<file path="src/rtl/seq_arith_unit.sv">
// seq_arith_unit: multi-cycle unsigned add/sub/mul/div.
// Add/sub finish in one cycle; mul/div take one bit per cycle.
module seq_arith_unit #(
  parameter int WIDTH = 8
) (
  input  logic             clk,
  input  logic             rst_n,
  input  logic             start,
  input  logic [1:0]       op,
  input  logic [WIDTH-1:0] a,
  input  logic [WIDTH-1:0] b,
  output logic             busy,
  output logic             done,
  output logic [WIDTH-1:0] result_lo,
  output logic [WIDTH-1:0] result_hi,
  output logic             carry,
  output logic             div_zero
);

  localparam int CNT_W = $clog2(WIDTH) + 1;

  localparam logic [1:0] OP_ADD = 2'b00;
  localparam logic [1:0] OP_SUB = 2'b01;
  localparam logic [1:0] OP_MUL = 2'b10;
  localparam logic [1:0] OP_DIV = 2'b11;

  typedef enum logic {S_IDLE, S_CALC} state_t;

  state_t           r_state;
  state_t           w_nstate;
  logic [CNT_W-1:0] r_cnt;
  logic             r_mul;
  logic [WIDTH-1:0] r_b;
  logic [WIDTH-1:0] r_hi;
  logic [WIDTH-1:0] r_lo;
  logic [WIDTH-1:0] r_res_lo;
  logic [WIDTH-1:0] r_res_hi;
  logic             r_carry;
  logic             r_dz;
  logic             r_done;

  logic             w_iter;
  logic             w_last;
  logic             w_b_zero;
  logic [WIDTH:0]   w_add;
  logic [WIDTH:0]   w_sub;
  logic [WIDTH:0]   w_msum;
  logic [WIDTH:0]   w_rsh;
  logic             w_ge;
  logic [WIDTH-1:0] w_rdif;
  logic [WIDTH-1:0] w_nhi;
  logic [WIDTH-1:0] w_nlo;

  assign w_b_zero = (b == '0);
  assign w_iter   = start && op[1] && !(op == OP_DIV && w_b_zero);
  assign w_last   = (r_cnt == CNT_W'(WIDTH - 1));

  assign w_add = {1'b0, a} + {1'b0, b};
  assign w_sub = {1'b0, a} + {1'b0, ~b} + (WIDTH + 1)'(1);

  // Multiply step: add multiplicand if multiplier LSB set, shift right.
  assign w_msum = {1'b0, r_hi} + (r_lo[0] ? {1'b0, r_b} : '0);

  // Divide step: shift next dividend bit into remainder, trial subtract.
  assign w_rsh  = {r_hi, r_lo[WIDTH-1]};
  assign w_ge   = (w_rsh >= {1'b0, r_b});
  assign w_rdif = w_rsh[WIDTH-1:0] - r_b;

  // Next working pair for the active iterative op.
  always_comb begin
    w_nhi = '0;
    w_nlo = '0;
    if (r_mul) begin
      w_nhi = w_msum[WIDTH:1];
      w_nlo = {w_msum[0], r_lo[WIDTH-1:1]};
    end else begin
      w_nhi = w_ge ? w_rdif : w_rsh[WIDTH-1:0];
      w_nlo = {r_lo[WIDTH-2:0], w_ge};
    end
  end

  // State register.
  always_ff @(posedge clk) begin
    if (!rst_n) r_state <= S_IDLE;
    else        r_state <= w_nstate;
  end

  // Next-state logic.
  always_comb begin
    w_nstate = r_state;
    unique case (r_state)
      S_IDLE:  if (w_iter) w_nstate = S_CALC;
      S_CALC:  if (w_last) w_nstate = S_IDLE;
      default: w_nstate = S_IDLE;
    endcase
  end

  // Outputs from state and result registers.
  always_comb begin
    busy      = (r_state == S_CALC);
    done      = r_done;
    result_lo = r_res_lo;
    result_hi = r_res_hi;
    carry     = r_carry;
    div_zero  = r_dz;
  end

  // Operand capture, iteration and result registers.
  always_ff @(posedge clk) begin
    if (!rst_n) begin
      r_cnt    <= '0;
      r_mul    <= 1'b0;
      r_b      <= '0;
      r_hi     <= '0;
      r_lo     <= '0;
      r_res_lo <= '0;
      r_res_hi <= '0;
      r_carry  <= 1'b0;
      r_dz     <= 1'b0;
      r_done   <= 1'b0;
    end else begin
      r_done <= 1'b0;
      if (r_state == S_IDLE) begin
        if (start) begin
          unique case (op)
            OP_ADD: begin
              r_res_lo <= w_add[WIDTH-1:0];
              r_res_hi <= '0;
              r_carry  <= w_add[WIDTH];
              r_dz     <= 1'b0;
              r_done   <= 1'b1;
            end
            OP_SUB: begin
              r_res_lo <= w_sub[WIDTH-1:0];
              r_res_hi <= '0;
              r_carry  <= w_sub[WIDTH];
              r_dz     <= 1'b0;
              r_done   <= 1'b1;
            end
            OP_MUL, OP_DIV: begin
              if (op == OP_DIV && w_b_zero) begin
                r_res_lo <= '1;
                r_res_hi <= a;
                r_carry  <= 1'b0;
                r_dz     <= 1'b1;
                r_done   <= 1'b1;
              end else begin
                r_mul <= !op[0];
                r_b   <= b;
                r_hi  <= '0;
                r_lo  <= a;
                r_cnt <= '0;
              end
            end
            default: ;
          endcase
        end
      end else begin
        r_hi  <= w_nhi;
        r_lo  <= w_nlo;
        r_cnt <= r_cnt + CNT_W'(1);
        if (w_last) begin
          r_res_lo <= w_nlo;
          r_res_hi <= w_nhi;
          r_carry  <= 1'b0;
          r_dz     <= 1'b0;
          r_done   <= 1'b1;
        end
      end
    end
  end

endmodule

</file>
<file path="config.mk">
export PLATFORM = asap7
export DESIGN_NAME = seq_arith_unit
export DESIGN_NICKNAME = d
export VERILOG_FILES = /design/src/rtl/seq_arith_unit.sv
export SDC_FILE = /design/constraint.sdc
export NUM_CORES = 1
export LEC_CHECK = 0
export ABC_AREA = 1
export BUFFER_PORTS_ARGS = -buffer_cell BUFx4_ASAP7_75t_R
export CAP_MARGIN = 20
export CORE_MARGIN = 0.75
export CORE_UTILIZATION = 61
export CORNER = BC
export CTS_CLUSTER_SIZE = 12
export DETAILED_ROUTE_END_ITERATION = 6
export PLACE_DENSITY = 0.83
export SLEW_MARGIN = 5
export SYNTH_ARGS = -nofsm -noshare
export SYNTH_HDL_FRONTEND = slang
export SYNTH_SLANG_ARGS = --single-unit
</file>
<file path="constraint.sdc">
# times in ps, capacitances in fF
create_clock -name clk -period 390 [get_ports clk]
set_input_delay 39 -clock clk [delete_from_list [all_inputs] [get_ports clk]]
set_output_delay 39 -clock clk [all_outputs]
set_load 5 [all_outputs]
</file>
==> flow_metrics.env <==
export IMPL_rsz0062_at_grt="false"
export IMPL_synth_simple_area_share_pct=27.8
export IMPL_p_leak_uw=0.0466
export IMPL_clock_latency_ps=43
export IMPL_ys_warn_count=1
export IMPL_synthToLayoutAreaGrowth_pct=9.86
export IMPL_status="complete, no violations"
export IMPL_die_area_um2=141
export IMPL_tns_ps=0
export IMPL_syn_inst=583
export IMPL_drv_slew=0
export IMPL_cts_buffers=5
export IMPL_tritoncts="done"
export IMPL_cts_hold_buffers=0
export IMPL_grt_pass1_vias=4685
export IMPL_fin_nets=642
export IMPL_critPathRequiredTime_ps=422
export IMPL_vias_per_cell=7.09
export IMPL_final_util_pct=67.8
export IMPL_clk_pin_slew_ps=35
export IMPL_hold_path_class="primary input to flip-flop"
export IMPL_io_buffers=40
export IMPL_cts_resized_gates=0
export IMPL_ff2ff_path_depth=10
export IMPL_first_pass_iters=3
export IMPL_hold_viol_final=0
export IMPL_peakVddDrop_v=0.00501
export IMPL_ant_nets=0
export IMPL_num_antenna_cells=0
export IMPL_min_period_ps=278
export IMPL_grt_max_degree=25
export IMPL_num_io_pins=41
export IMPL_synth_area_leaders="DFFHQNx1 (22%), AOI21x1 (11%), NOR2x1 (9.5%)"
export IMPL_synth_most_common_cell="INVx1"
export IMPL_wirelength_um=1370
export IMPL_async_flop_share_pct=0
export IMPL_synthesis_area_um2=65.7
export IMPL_yosys_register_bits=49
export IMPL_grt_pass1_wl_um=2250
export IMPL_min_from="b[4]"
export IMPL_htree_levels=2
export IMPL_ys_flop_type="DFFHQNx1"
export IMPL_synth_top_cell_area_share_pct=21.8
export IMPL_ys_types=36
export IMPL_synth_area_leader_cell="DFFHQNx1"
export IMPL_power_density_mw_per_mm2=9940
export IMPL_period_share_pct=71.3
export IMPL_holdWs_ps=17.1
export IMPL_crit_start="r_lo[0]"
export IMPL_die_x_um=11.9
export IMPL_synth_xor_area_share_pct=7.33
export IMPL_fp_dieH_um=11.9
export IMPL_relSlewSlack_pct=66.8
export IMPL_synth_comb_area_leader="compound AO/OA/AOI/OAI gates"
export IMPL_clock_sinks=49
export IMPL_critPathMaxFanout=12
export IMPL_rows=38
export IMPL_yosys_area_share_adder_pct=2.27
export IMPL_critical_path_class="flip-flop to flip-flop"
export IMPL_drv_cap=0
export IMPL_routabilityCongestion=0.614
export IMPL_skew_ps=4.59
export IMPL_drtIter0Drc=90
export IMPL_endpoint_kind="flip-flop"
export IMPL_r2r_start="r_lo[0]"
export IMPL_ys_seq_area_share_pct=21.8
export IMPL_fin_area_um2=72.1
export IMPL_worstPathArrival_ps=310
export IMPL_vias=4903
export IMPL_cts_buffer_depth=2
export IMPL_worstSetupStartpointType="flip-flop"
export IMPL_setup_viol=0
export IMPL_core_area_um2=106
export IMPL_synth_commonest_cells="INVx1 (82), NOR2x1 (71), NAND2x1 (64)"
export IMPL_cts_setup_buffers=0
export IMPL_synth_nets=610
export IMPL_synth_compound_area_share_pct=32.0
export IMPL_grt_ovfl_total=0
export IMPL_syn_avg_cell_area_um2=0.113
export IMPL_groute_usage_overall_pct=12.5
export IMPL_worst_pin_slew_ps=106
export IMPL_initial_utilization_pct=61.7
export IMPL_dp_hpwl_um=1140
export IMPL_hold_path_depth=2
export IMPL_drive_gt1_share_pct=27.1
export IMPL_root_buffer="BUFx2"
export IMPL_wire_per_inst_um=1.98
export IMPL_fmax_mhz=3600
export IMPL_placed_cell_area_um2=70.8
export IMPL_drc=0
stage by stage:
step	instances	setup WS [ps]	power (uW)
2_1_floorplan	583	150	519
3_3_place_gp	684	122	563
3_5_place_dp	684	121	567
4_1_cts	692	115	715
5_1_grt	692	102	734
6_report	692	112	717
layout by cell type, fill, tap and decap left out, types with 6 or more instances in the layout:
cell       n
INVx1     82
NAND3x1    6
AND3x1     7
AOI21x1   61
BUFx4     40
AO21x1    43
AND2x2    22
OAI21x1   41
NAND2x1   64
NOR2x1    71
FAx1       6
XOR2x2    25
OA21x2    37
DFFHQNx1  49
NAND2x2    6
BUFx2      6
layout make-up:
cell class,instances,area [um2]
timing repair buffer,45,4.52
multi-input combinational,423,45.5
inverter,91,4.24
tap,76,2.22
sequential,49,14.3
clock buffer,8,1.31
fill,602,34.2
state kept, by name, indices dropped and copies added (netlist names):
register,flops
carry,1
r_lo,8
result_lo,8
r_cnt,4
r_mul,1
result_hi,8
busy,1
div_zero,1
r_b,8
done,1
r_hi,8
final timing paths:
path | endpoint | slack, ps
min reg2reg | result_lo[7] | 47
max | r_hi[3] | 112
min | r_b[4] | 17
max reg2reg | r_hi[3] | 112
power breakdown:
group	switching (uW)	total (uW)	internal (uW)
Sequential	19.2	229	210
Combinational	195	333	138
Clock	65.7	155	89.3
routing by layer:
layer,global-route usage (%),vias up,routed length [um]
M1,-,1928,-
M2,30.3,2646,510
M3,26.3,305,698
M4,1.77,24,140
M5,1.57,0,22
M6,0,0,0
M7,0,-,0
kinds of logic (layout without fill, tap and decap cells):
group	count (synthesis)	after routing
buffers and inverters	111	144
adders and majority gates	8	8
AOI/OAI and AO/OA	193	193
and+or+nand+nor	192	192
DFF	49	49
xor gates and xnor gates	30	30
worst max-delay path, stage by stage (launching register included):
cell	delay [ps]
DFFHQNx1	75
INVx1	31
NAND2x1	15
AOI21x1	11
AOI21x1	12
INVx1	21
FAx1	25
OA21x2	24
AO21x1	16
AO21x1	22
AOI21x1	11
(Power assumes the default switching activity.)
